[config.mk]
export PLATFORM = asap7
export DESIGN_NAME = std_gray_counter
export DESIGN_NICKNAME = d
export VERILOG_FILES = /design/src/rtl/std_pkg.sv /design/src/rtl/std_bin2gray.sv /design/src/rtl/std_gray_counter.sv
export SDC_FILE = /design/constraint.sdc
export NUM_CORES = 1
export LEC_CHECK = 0
export BUFFER_PORTS_ARGS = -buffer_cell BUFx2_ASAP7_75t_R
export CORE_UTILIZATION = 44
export CORNER = WC
export DETAILED_ROUTE_END_ITERATION = 10
export MAX_ROUTING_LAYER = M5
export PLACE_DENSITY = 0.84
export SLEW_MARGIN = 20
export SYNTH_ARGS = -nofsm -noshare
export SYNTH_HDL_FRONTEND = slang
export SYNTH_HIERARCHICAL = 1
export SYNTH_MINIMUM_KEEP_SIZE = 0
export SYNTH_SLANG_ARGS = --single-unit
[constraint.sdc]
# times in ps, capacitances in fF
create_clock -name clk -period 380 [get_ports clk]
set_input_delay 76 -clock clk [delete_from_list [all_inputs] [get_ports clk]]
set_output_delay 76 -clock clk [all_outputs]
set_load 3 [all_outputs]
[src/rtl/std_pkg.sv]
// ---------------------------------------------------------------------------
// std_pkg
// Shared definitions for the std_* counter / code-conversion blocks.
//
// Contents:
//   GRAY_MAX_W  - widest value the generic bin2gray helper handles
//   count_op_t  - decoded count request (HOLD / UP / DOWN)
//   bin2gray()  - binary to reflected Gray encoding, width-generic
//   decode_op() - folds the raw inc/dec request pair into a count_op_t
// ---------------------------------------------------------------------------
package std_pkg;

  // Callers zero-extend their DW-bit value up to this width and truncate the
  // result back down. Zero-extension keeps the top Gray bit correct, because
  // the implicit bit above the MSB is zero.
  localparam int GRAY_MAX_W = 64;

  typedef enum logic [1:0] {
    HOLD = 2'd0,
    UP   = 2'd1,
    DOWN = 2'd2
  } count_op_t;

  // Reflected binary Gray code: each Gray bit is the XOR of the matching
  // binary bit and the bit above it.
  function automatic logic [GRAY_MAX_W-1:0] bin2gray(input logic [GRAY_MAX_W-1:0] value);
    return value ^ (value >> 1);
  endfunction

  // Conflicting requests (both inc and dec) cancel out to a hold.
  function automatic count_op_t decode_op(input logic inc, input logic dec);
    count_op_t op;
    op = HOLD;
    if (inc && !dec) begin
      op = UP;
    end else if (dec && !inc) begin
      op = DOWN;
    end
    return op;
  endfunction

endpackage

[src/rtl/std_bin2gray.sv]
// ---------------------------------------------------------------------------
// std_bin2gray
// Purely combinational binary-to-Gray encoder, usable wherever a Gray
// encoding is needed (pointer generators, CDC snapshots, etc).
//
// Parameters:
//   DW      - data width in bits (2 .. GRAY_MAX_W)
// Ports:
//   bin_i   - input  [DW-1:0]  binary value
//   gray_o  - output [DW-1:0]  reflected Gray encoding of bin_i
// ---------------------------------------------------------------------------
module std_bin2gray
  import std_pkg::*;
#(
  parameter int DW = 4
) (
  input  logic [DW-1:0] bin_i,
  output logic [DW-1:0] gray_o
);

  if (DW < 2 || DW > GRAY_MAX_W) begin : g_bad_dw
    $error("std_bin2gray: DW must be between 2 and GRAY_MAX_W");
  end

  // Widen to the package helper width and narrow the result back down.
  assign gray_o = DW'(bin2gray(GRAY_MAX_W'(bin_i)));

endmodule

[src/rtl/std_gray_counter.sv]
// ---------------------------------------------------------------------------
// std_gray_counter
// Registered binary/Gray up/down counter, intended as the read/write pointer
// generator of an async FIFO. The Gray output comes straight from a flop, so
// a count step toggles exactly one bit and can be sampled safely from another
// clock domain. Loads may change several Gray bits; the caller owns CDC
// safety around loads.
//
// Parameters:
//   DW        - counter width in bits (>= 2)
//   WRAP      - 1: modulo 2^DW wrap-around, 0: saturate at all-ones / zero
//   RST_VAL   - binary value used on reset and clear
// Ports:
//   clk       - input             clock, all state changes on rising edge
//   nreset    - input             synchronous reset, active-low
//   clear     - input             synchronous return to RST_VAL
//   load      - input             load load_bin this cycle
//   load_bin  - input  [DW-1:0]   binary value to load
//   inc       - input             count up request
//   dec       - input             count down request
//   bin       - output [DW-1:0]   registered binary count
//   gray      - output [DW-1:0]   registered Gray encoding of bin
//   gray_next - output [DW-1:0]   combinational Gray encoding of next bin
//   wrap      - output            one-cycle pulse after a wrap step (WRAP=1)
//   sat       - output            held at a limit, request refused (WRAP=0)
// Priority each cycle: nreset > clear > load > count.
// ---------------------------------------------------------------------------
module std_gray_counter
  import std_pkg::*;
#(
  parameter int            DW      = 4,
  parameter bit            WRAP    = 1'b1,
  parameter logic [DW-1:0] RST_VAL = '0
) (
  input  logic          clk,
  input  logic          nreset,
  input  logic          clear,
  input  logic          load,
  input  logic [DW-1:0] load_bin,
  input  logic          inc,
  input  logic          dec,
  output logic [DW-1:0] bin,
  output logic [DW-1:0] gray,
  output logic [DW-1:0] gray_next,
  output logic          wrap,
  output logic          sat
);

  if (DW < 2) begin : g_bad_dw
    $error("std_gray_counter: DW must be at least 2");
  end

  localparam logic [DW-1:0] RST_GRAY = RST_VAL ^ (RST_VAL >> 1);
  localparam logic [DW-1:0] ALL_ONES = '1;
  localparam logic [DW-1:0] ONE      = DW'(1);

  logic [DW-1:0] bin_q, bin_d;
  logic [DW-1:0] gray_q;
  logic          wrap_q, wrap_d;
  logic          sat_q, sat_d;

  count_op_t     count_op;
  logic          at_max;
  logic          at_min;

  assign count_op = decode_op(inc, dec);
  assign at_max   = (bin_q == ALL_ONES);
  assign at_min   = (bin_q == '0);

  // Next-state logic for the binary count and the wrap/sat flags. Reset is
  // folded in here as well so that gray_next always matches what the gray
  // register is about to hold, including during reset. A held cycle drops
  // wrap but leaves sat alone, so a refused request stays flagged until
  // something moves the counter. With WRAP=1 the sat branch is never taken,
  // so sat stays at its reset value of zero; with WRAP=0 wrap is never set.
  always_comb begin
    bin_d  = bin_q;
    wrap_d = 1'b0;
    sat_d  = sat_q;
    if (!nreset || clear) begin
      bin_d = RST_VAL;
      sat_d = 1'b0;
    end else if (load) begin
      bin_d = load_bin;
      sat_d = 1'b0;
    end else begin
      case (count_op)
        UP: begin
          if (!at_max) begin
            bin_d = bin_q + ONE;
            sat_d = 1'b0;
          end else if (WRAP) begin
            bin_d  = '0;
            wrap_d = 1'b1;
            sat_d  = 1'b0;
          end else begin
            sat_d = 1'b1;
          end
        end
        DOWN: begin
          if (!at_min) begin
            bin_d = bin_q - ONE;
            sat_d = 1'b0;
          end else if (WRAP) begin
            bin_d  = ALL_ONES;
            wrap_d = 1'b1;
            sat_d  = 1'b0;
          end else begin
            sat_d = 1'b1;
          end
        end
        default: begin
        end
      endcase
    end
  end

  // Single encoder on the next-state value; the gray flop loads its output,
  // which keeps bin and gray coherent in every cycle.
  std_bin2gray #(
    .DW(DW)
  ) u_bin2gray (
    .bin_i  (bin_d),
    .gray_o (gray_next)
  );

  // State register. The synchronous reset is repeated here explicitly so the
  // flops have a direct reset branch even though bin_d already honours it.
  always_ff @(posedge clk) begin
    if (!nreset) begin
      bin_q  <= RST_VAL;
      gray_q <= RST_GRAY;
      wrap_q <= 1'b0;
      sat_q  <= 1'b0;
    end else begin
      bin_q  <= bin_d;
      gray_q <= gray_next;
      wrap_q <= wrap_d;
      sat_q  <= sat_d;
    end
  end

  assign bin  = bin_q;
  assign gray = gray_q;
  assign wrap = wrap_q;
  assign sat  = sat_q;

endmodule

Word level (Yosys, flattened, before mapping) --
Cells that the tools add are included. Widths: inputs -> output; s select.
Cells by class: $add $sub $neg 2, equality and inequality tests 3, muxes and demuxes 10, bitwise gates (word level) 2, reduce and logical (&&, ||, !) cells 8
Operator list (number):
- $mux 4 | 4
- $pmux 4 s2 | 1
- $add 4x1->4 const B | 1
- $eq 4x4->1 const B | 1
- $logic_not 4->1 | 1
- $mux 2 | 2
- $sub 4x1->4 const B | 1
- $xor 4x3->4 | 1
- $logic_not 1->1 | 3
- $reduce_or 3->1 | 1
- $eq 2x1->1 const B | 1
- $eq 2x2->1 const B | 1
- $logic_and 1x1->1 | 2
- $mux 1 | 2
- $pmux 1 s2 | 1
- $logic_or 1x1->1 | 1
- $not 1->1 | 1
Word-level totals: register bits after elaboration 9, input port bits 10, logic and storage cells 28

Depth between registers and ports, before layout --
Gate-level depths: netlist of run 1.
word-level depth 9, mapped depth 7, mapped depth without buffers 6

By module --
Netlist of run 1, hierarchy kept.
By module, submodules not included:
- std_gray_counter | times used 1, cells each 68, area an instance 7.990 µm²
- std_bin2gray | times used 1, cells each 4, area an instance 0.598 µm²

Worst setup path before layout of run 1 --
No wires, ideal clock.
path kind reg2out, start point reg bin_q[0], in the netlist bin[0], end point out gray_next[2], data arrival time 353.5 ps, required time 304.0 ps, slack -49.5 ps, stages on the path, launching flop included 7, buffers on the path 1, cells stage by stage DFFHQNx1 -> INVx3 -> AND4x2 -> OR4x1 -> OA211x2 -> BUFx6f -> XOR2x1
On the way: cells in the longest elaborated chain, start to end 6, elaborated cells on any way between the ends 10
Ends and longest elaborated chain:
- from (decl) | RTL line std_gray_counter.sv:57 | logic [DW-1:0] bin_q, bin_d;
- from (signal assigned) | RTL line std_gray_counter.sv:136 | bin_q <= bin_d;
- $sub 4x1->4 (tied with other cells) | RTL line std_gray_counter.sv:102 | bin_d = bin_q - ONE;
- $mux 4, on equally long branches | RTL line std_gray_counter.sv:101, std_gray_counter.sv:89
- $pmux 4 s2 (*) | RTL line std_gray_counter.sv:87 | case (count_op)
- $mux 4 (*) | RTL line std_gray_counter.sv:83 | end else if (load) begin
- $mux 4 (*) | RTL line std_gray_counter.sv:80 | if (!nreset || clear) begin
- via bin_d[2] | RTL line std_gray_counter.sv:57
- $xor 4x3->4 (*) | RTL line std_pkg.sv:27 | return value ^ (value >> 1);
- to (decl) | RTL line std_gray_counter.sv:44 | output logic [DW-1:0] gray_next,
The timed path passes the listed nets; every way through them passes the cells marked *.

Worst setup path in the final report of run 1 --
start point reg bin_q[0], in the netlist bin[0], end point out gray_next[1]
On the way: cells in the longest elaborated chain, start to end 6, elaborated cells on any way between the ends 10
Ends and longest elaborated chain (RTL line):
- $sub 4x1->4 (tied with other cells) | std_gray_counter.sv:102
- $mux 4, on equally long branches | std_gray_counter.sv:101, std_gray_counter.sv:89
- $pmux 4 s2 (*) | std_gray_counter.sv:87
- $mux 4 (*) | std_gray_counter.sv:83
- $mux 4 (*) | std_gray_counter.sv:80
- $xor 4x3->4 (*) | std_pkg.sv:27
Every way passes the cells marked *; elsewhere a longest branch is shown, timed or not.

==> results of run 1 <==
-- per-layer routing --
layer	track usage, %	part of all wire [%]
M2	10.3	38
M3	10.8	46
M4	1.92	9.7
M5	3.31	4.8
M6	-	0
M7	-	0
-- state kept, by name, indices dropped and copies added, names as in the netlist --
name	count
gray	4
wrap	1
bin	4
-- kinds of logic (layout without fill, tap and decap cells) --
logic type             count (synthesis)  count (layout)  share of synthesized area, %
buffers and inverters                 20              57                          15.6
AO/OA/AOI/OAI                         12              12                          15.1
XOR/XNOR                               5               5                          9.85
other                                  1               1                         0.509
AND/OR/NAND/NOR                       25              25                          28.4
flip-flops                             9               9                          30.6
-- worst max path at each step --
stage               startpoint           end  slack [ps]
CTS                     bin[0]  gray_next[1]        -114
floorplan               bin[0]  gray_next[1]         -48
detailed placement         inc  gray_next[2]         -67
global route            bin[0]  gray_next[2]        -123
global placement           inc  gray_next[2]         -64
finish                  bin[0]  gray_next[1]        -111
-- area by class of cell --
| cell class | count | area [µm²] |
|---|---|---|
| fill | 107 | 6.55 |
| multi-input combinational | 42 | 4.75 |
| timing repair buffer | 40 | 3.06 |
| sequential | 9 | 2.62 |
| tap | 32 | 0.933 |
| inverter | 13 | 0.642 |
| clock buffer | 4 | 0.292 |
| tie | 1 | 0.0437 |
-- through the flow --
step           hold slack, ps  setup WS [ps]  util (%)  total power, mW
2_1_floorplan            85.6          -48.3         -           0.0380
3_3_place_gp              135          -63.8      61.3           0.0429
3_5_place_dp              134          -67.3      61.3           0.0431
4_1_cts                  67.3           -114      65.4           0.0599
5_1_grt                  67.3           -123      65.4           0.0615
6_report                 67.1           -111      65.4           0.0596
-- power breakdown --
part           switching, mW  internal [mW]
clock                0.00791        0.00827
combinational        0.00865         0.0102
sequential          0.000815         0.0236
total                 0.0174         0.0421
-- worst max-delay path, cell delays in order, from the launching register on --
cell      delay (ps)
DFFHQNx1         103
AND4x2            47
OR4x1             61
OA211x2           66
XOR2x1            44
BUFx3             35
-- cells in the final DEF, fill, tap and decap left out, types with 2 or more instances in the layout --
master / instances
OR2x2: 2
AND4x2: 2
XOR2x1: 3
OR4x1: 3
AND2x2: 6
DFFHQNx1: 9
BUFx3: 5
INVx3: 2
INVx1: 10
OA21x2: 6
OA211x2: 4
NOR2x1: 2
BUFx2: 38
OR3x1: 2
NAND2x1: 3
-- what timing repair did --
action | in CTS | in global routing
setup endpoints to repair | 4 | 4
setup buffers | 2 | 0
pin swaps | 9 | 3
gates resized for setup | 9 | 0
hold endpoints to repair | 0 | 0
==> metrics.txt, run 1 <==
hold violation count in the final report 0; clock skew 4.00 ps; Die Span X 6.42 µm; setup TNS -427 ps; Layout Nets 120; Worst Tran Pin Value 68.7 ps; post-layout min period 491 ps; Slew Viols, Final 0; Static Leakage 163 nW; Worst Hold Class input pin to flip-flop; pwr dens 4830 nW/µm²; post-route ant nets 0; Antenna Diode Count 0; Placement Cell Area 11.6 µm²; hold path endpoint bin[0]; Avg Vias per Cell 5.06; setup slack, reg-to-reg 10 ps; R2R cell count 6; status complete, but fails checks; die area 41.2 µm²; first-pass GRT wire length 271 µm; Peak VDD IR 1600 µV; CTS max path bufs 2; largest area contributor in the netlist DFFHQNx1; CP startpoint kind flip-flop; yosys warns 33; Die Y 6.42 µm; DR pass1 iterations 2; failing checks negative setup slack; Yosys reg bits 9; most instantiated cells after synthesis INVx1, DFFHQNx1, AND2x2, OA21x2; Rel. slew slack 78.5%; post-synthesis average cell area 0.119 µm²; total grt overflow 0; GPL Wtd Cong 0.534; Std-Cell Rows 16; share of cells above drive strength 1 64.2%; R2R Path End gray[2]; DRC errors left 0; root buf cell BUFx2; max frequency 2040 MHz; Via Count 713; critical path class flip-flop to output pin; HP Start load; hold depth 2; Clk Latency, worst-skew pair 58 ps; final cell count without fillers 141; cell with the most instances after synthesis INVx1; TritonCTS clock tree done; area grow syn2layout 43.8%; final period utilization 129%; CP required 304 ps; I/O pins 24; # port buffers 22; most common flop cell mapped by yosys DFFHQNx1; routed wl M4 16 µm; sequential share of the synthesized area 30.6%; mean routed wirelength per cell 1.17 µm; synth top area cells DFFHQNx1, OA21x2, AND2x2; DRT M2 WL 63 µm; post-route cell area 12.3 µm²; DR WL M3 76 µm; Initial Util 45.4%; initial DRC count 8; final setup vio count 4; FF-to-FF Start bin[0]; H-tree Lvls 1; Cells after Synth 72; Syn Std Cell Area 8.59 µm²; top cell type's share of synthesized area 30.6%; post-synthesis async set-or-reset flop share 0%; largest net degree at the start of global routing 9; CTS sink cnt 9; hold bufs inserted after CTS 0; gr usage total 7.00%; critical path arrival 415 ps; clock-pin slew on the worst setup and hold paths 29 ps; core area 18.9 µm²; Syn Nets 82; CTS Buf Count 3; RSZ-0062 raised after global routing yes; Critical Path End Type output pin; MaxCap Viol Count 0; final WL 165 µm; worst setup margin -111 ps; dpl hpwl 141 µm; Synth cell types 26; placed insts 135; Crit Path Max Fanout 4; number of global-route vias before repair 714
(Power assumes the default switching activity.)
==> run 2, diff against run 1 <==
--- a/config.mk
+++ b/config.mk
@@ -5,12 +5,13 @@
 export SDC_FILE = /design/constraint.sdc
 export NUM_CORES = 1
 export LEC_CHECK = 0
-export BUFFER_PORTS_ARGS = -buffer_cell BUFx2_ASAP7_75t_R
-export CORE_UTILIZATION = 44
+export CORE_AREA = 1 1 5.1 5.3
 export CORNER = WC
 export DETAILED_ROUTE_END_ITERATION = 10
+export DIE_AREA = 0 0 6.1 6.3
+export DONT_BUFFER_PORTS = 1
 export MAX_ROUTING_LAYER = M5
-export PLACE_DENSITY = 0.84
+export PLACE_DENSITY = 0.82
 export SLEW_MARGIN = 20
 export SYNTH_ARGS = -nofsm -noshare
 export SYNTH_HDL_FRONTEND = slang
==> run 2 against run 1 <==
Net effect:
- the flow still finishes with violations (negative setup slack)
- critical path type unchanged
- largest cell class unchanged
- register-to-register slack lost 26 ps
- maximum frequency grew 3.4%
- sequential share of layout area grew 3.1 points
- clock skew shrank 0.69 ps
- critical endpoint unchanged
==> metrics.txt, run 2 (synthesized netlist as in run 1, its figures left out) <==
Rel. slew slack 78.1% (-0.47 points); Static Leakage 135 nW (-17%); failing checks negative setup slack; MaxCap Viol Count 0 (unchanged); RSZ-0062 raised after global routing yes; FF-to-FF Start bin[0]; CP max stage delay 102 ps (about the same); number of global-route vias before repair 645 (-9.7%); worst setup margin -95.1 ps (+16.1 ps); setup TNS -389 ps (+38.2 ps); CP required 304 ps (about the same); TritonCTS clock tree done; final setup vio count 7 (+3); HP Start nreset; Antenna Diode Count 0 (unchanged); initial DRC count 1 (-7); Avg Vias per Cell 5.50 (+8.8%); Final Util 65.6% (+0.25 points); post-route ant nets 0 (unchanged); Critical Path End Type output pin; worst slack at placement -36.2 ps (+31.1 ps); Filler cells 85 (-21%); Die Span X 6.10 µm (-4.9%); CTS max path bufs 2 (unchanged); final period utilization 125% (-4.2 points); Std-Cell Rows 15 (-1); Die Y 6.30 µm (-1.8%); gr usage total 7.67% (+0.67 points); I/O pins 24 (unchanged); CP top delay family flip-flops; critical path arrival 399 ps (-16 ps); die area 38.4 µm² (-6.7%); share of cells above drive strength 1 55.8% (-8.4 points); root buf cell BUFx2; GPL Wtd Cong 0.496 (-7.3%); largest net degree at the start of global routing 9 (unchanged); final WL 167 µm (+1.2%); first-pass GRT wire length 271 µm (unchanged); Worst Tran Pin Value 70.1 ps (+1.49 ps); core area 16.4 µm² (-13%); CTS sink cnt 9 (unchanged); Crit Path Max Fanout 4 (unchanged); CP startpoint kind flip-flop; Worst Hold Class input pin to flip-flop; DRT M2 WL 50 µm (-21%); total grt overflow 0 (unchanged); status complete, but fails checks; pwr dens 5140 nW/µm² (+6.4%); DRC errors left 0 (unchanged); most frequent cells in the layout BUFx2, INVx1, DFFHQNx1, AND2x2, OA21x2; critical path class flip-flop to output pin; slowest CP cell DFFHQNx1; Slew Viols, Final 0 (unchanged); Via Count 638 (-11%); final cell count without fillers 116 (-18%); Initial Util 52.4% (+6.9 points); dpl hpwl 131 µm (-7.0%); area grow syn2layout 25.3%; routed wl M4 22 µm (+38%); Layout Nets 97 (-19%); DR pass1 iterations 3 (+1); Hold Slack 20.0 ps (-47.1 ps); # port buffers 0 (-100%); H-tree Lvls 1 (unchanged); max frequency 2100 MHz (+3.4%); post-layout min period 475 ps (-16.1 ps); DR WL M3 80 µm (+5.3%); Cell Chain, Critical Path INVx3 -> AND4x2 -> OR4x1 -> OA211x2 -> XOR2x1; clock skew 3.31 ps (-0.693 ps); Clk Latency, worst-skew pair 58 ps (about the same); clock-pin slew on the worst setup and hold paths 27 ps (-2 ps); commonest non-fill, non-tap cell in the layout BUFx2; hold violation count in the final report 0 (unchanged); placed insts 106 (-21%); Peak VDD IR 1990 µV (+24%); mean routed wirelength per cell 1.44 µm (+23%); origin of the worst setup path bin[0]; CTS Buf Count 3 (unchanged); CP Buf/Inv Count 1 (unchanged)
run 2: changes by cell type in the layout (fill, tap and decap cells not counted):
| cell | previous run | this run |
|---|---|---|
| NAND3x1 | 1 | 0 |
| BUFx6f | 1 | 2 |
| NAND3x2 | 0 | 1 |
| BUFx3 | 5 | 1 |
| BUFx2 | 38 | 18 |
run 2: power breakdown:
part           total (mW)  switching [mW]  internal [mW]
Sequential         0.0245        0.000828         0.0236
Clock              0.0160         0.00772        0.00826
Combinational      0.0148         0.00741        0.00730
Total              0.0553          0.0160         0.0392
run 2: final timing paths:
| check | cells past startpoint | slack (ps) | end |
|---|---|---|---|
| setup / recovery | 5 | -95 | gray_next[1] |
| hold / removal | 1 | 20 | gray[2] |
| setup reg to reg | 6 | -16 | gray[2] |
| hold reg to reg | 3 | 152 | wrap |
run 2: through the flow:
| stage | instance area (µm²) | power (mW) |
|---|---|---|
| 2_1_floorplan | 8.68 | 0.0380 |
| 3_3_place_gp | 9.58 | 0.0385 |
| 3_5_place_dp | 9.58 | 0.0387 |
| 4_1_cts | 10.5 | 0.0550 |
| 5_1_grt | 10.8 | 0.0575 |
| 6_report | 10.8 | 0.0553 |
run 2: final cells by class:
type | instances | area [µm²] | area share [%]
Multi-Input combinational cell | 42 | 4.88 | 45.4
Tie cell | 1 | 0.0437 | 0.407
Tap cell | 30 | 0.875 | 8.13
Sequential cell | 9 | 2.62 | 24.4
Timing Repair Buffer | 17 | 1.40 | 13.0
Clock buffer | 4 | 0.292 | 2.71
Inverter | 13 | 0.642 | 5.96
run 2: layer usage:
metal  part of all wire [%]  vias up  track usage, %
M1                        -      256               -
M2                       30      318            9.51
M3                       48       47            11.6
M4                       13       17            4.13
M5                      7.8        0            3.92
M6                        0        0               -
M7                        0        -               -
run 2: repair_timing:
item | CTS | global route
setup buffers | 3 | 3
endpoints found under the setup margin | 7 | 7
gates resized for setup | 4 | 0
hold buffers | 0 | 0
endpoints found under the hold margin | 0 | 0
pin swaps | 9 | 6
==> run 3, diff against run 2 <==
--- a/config.mk
+++ b/config.mk
@@ -5,10 +5,10 @@
 export SDC_FILE = /design/constraint.sdc
 export NUM_CORES = 1
 export LEC_CHECK = 0
-export CORE_AREA = 1 1 5.1 5.3
+export CORE_AREA = 2 2 6.1 6.3
 export CORNER = WC
 export DETAILED_ROUTE_END_ITERATION = 10
-export DIE_AREA = 0 0 6.1 6.3
+export DIE_AREA = 0 0 8.1 8.3
 export DONT_BUFFER_PORTS = 1
 export MAX_ROUTING_LAYER = M5
 export PLACE_DENSITY = 0.82
==> run 3 against run 2 <==
Net effect:
- the flow still finishes with violations (negative setup slack)
- non-clock buffer count is 3 lower
- global-route usage is 2.9 points lower
- combinational power barely moved
- maximum frequency barely moved
- largest cell class unchanged
- core utilization shrank 0.37 points
- register-to-register slack about the same
- cell count fell by 2.6%
- flip-flop and latch count is the same
==> metrics.txt, run 3 (synthesized netlist as in run 1, its figures left out) <==
final cell count without fillers 113 (-2.6%); worst setup margin -94.8 ps (+0.236 ps); Avg Vias per Cell 5.44 (-1.0%); RSZ-0062 raised after global routing yes; largest net degree at the start of global routing 9 (unchanged); Worst Tran Pin Value 68.9 ps (-1.21 ps); Initial Util 53.1% (+0.71 points); Crit Path Max Fanout 3 (-1); initial DRC count 2 (+1); first-pass GRT wire length 297 µm (+9.6%); critical path arrival 399 ps (about the same); CTS max path bufs 2 (unchanged); Antenna Diode Count 0 (unchanged); Rel. slew slack 78.5% (+0.38 points); Die Span X 8.10 µm (+33%); failing checks negative setup slack; Via Count 615 (-3.6%); most frequent cells in the layout BUFx2, INVx1, DFFHQNx1, AND2x2, OA21x2; Clk Latency, worst-skew pair 58 ps (about the same); worst slack at placement -36.0 ps (+0.193 ps); CP startpoint kind flip-flop; root buf cell BUFx2; status complete, but fails checks; post-layout min period 475 ps (-0.236 ps); # port buffers 0 (unchanged); Worst Hold Class input pin to flip-flop; mean routed wirelength per cell 1.67 µm (+16%); final setup vio count 7 (unchanged); setup TNS -385 ps (+4.48 ps); core area 16.2 µm² (-1.3%); clock skew 3.21 ps (-0.0942 ps); MaxCap Viol Count 0 (unchanged); Layout Nets 94 (-3.1%); I/O pins 24 (unchanged); Filler cells 100 (+18%); Static Leakage 131 nW (-2.9%); Peak VDD IR 1440 µV (-27%); CTS Buf Count 3 (unchanged); H-tree Lvls 1 (unchanged); placed insts 105 (-0.94%); max frequency 2110 MHz (about the same); post-route ant nets 0 (unchanged); Std-Cell Rows 15 (unchanged); area grow syn2layout 22.9%; Critical Path End Type output pin; total grt overflow 0 (unchanged); die area 67.2 µm² (+75%); gr usage total 4.73% (-2.9 points); Die Y 8.30 µm (+32%); hold violation count in the final report 0 (unchanged); final period utilization 125% (about the same); TritonCTS clock tree done; setup slack, reg-to-reg -18 ps (about the same); critical path class flip-flop to output pin; dpl hpwl 155 µm (+18%); number of global-route vias before repair 624 (-3.3%); Pwr Total 0.0550 mW (-0.45%); commonest non-fill, non-tap cell in the layout BUFx2; share of cells above drive strength 1 54.2% (-1.6 points); DR pass1 iterations 2 (-1); pwr dens 5210 nW/µm² (+1.5%); CP required 304 ps (about the same); DRC errors left 0 (unchanged); Hold Slack 20.0 ps (+0.0594 ps); clock-pin slew on the worst setup and hold paths 28 ps (about the same); Slew Viols, Final 0 (unchanged); GPL Wtd Cong 0.543 (+9.6%); final WL 189 µm (+13%); CTS sink cnt 9 (unchanged)
## run 3: path summary, 6_finish.rpt
check | cells past startpoint | start | end
setup / recovery | 5 | bin[0] | gray_next[0]
hold / removal | 1 | nreset | gray[0]
setup reg to reg | 6 | bin[0] | gray[2]
hold reg to reg | 3 | bin[3] | bin[3]
## run 3: metrics by stage
stage | utilization, % | instance area (µm²)
2_1_floorplan | - | 8.68
3_3_place_gp | 58.7 | 9.51
3_5_place_dp | 58.7 | 9.51
4_1_cts | 65.2 | 10.6
5_1_grt | 65.2 | 10.6
6_report | 65.2 | 10.6
## run 3: final cells by class
cell class | instances | area (µm²) | area share (%)
Multi-Input combinational cell | 42 | 4.88 | 46.3
Timing Repair Buffer | 14 | 1.20 | 11.3
Sequential cell | 9 | 2.62 | 24.9
Tap cell | 30 | 0.875 | 8.29
Inverter | 13 | 0.642 | 6.08
Clock buffer | 4 | 0.292 | 2.76
Tie cell | 1 | 0.0437 | 0.414
## run 3: power breakdown
part / switching, mW / internal [mW] / leakage [nW] / total [mW]
logic: 0.00738 / 0.00698 / 103 / 0.0145
registers: 0.000786 / 0.0236 / 24.0 / 0.0244
clock network: 0.00787 / 0.00827 / 3.77 / 0.0161
total: 0.0160 / 0.0388 / 131 / 0.0550
## run 3: routing by layer
layer  wire (µm)  GRT usage, %
M2            61          5.81
M5            18          2.55
M7             0             -
M4            29          3.18
M6             0             -
M3            79          6.59
## run 3: critical path: stages, from the launching register on
cell,delay [ps]
DFFHQNx1,99
BUFx3,41
OR3x1,49
AO21x1,37
OA211x2,63
XOR2x1,52
## run 3: repair_timing
| item | in CTS | in global routing |
|---|---|---|
| setup buffers | 4 | 0 |
| setup endpoints to repair | 7 | 7 |
| pin swaps | 4 | 1 |
| resized for setup | 5 | 0 |
| hold buffers | 0 | 0 |
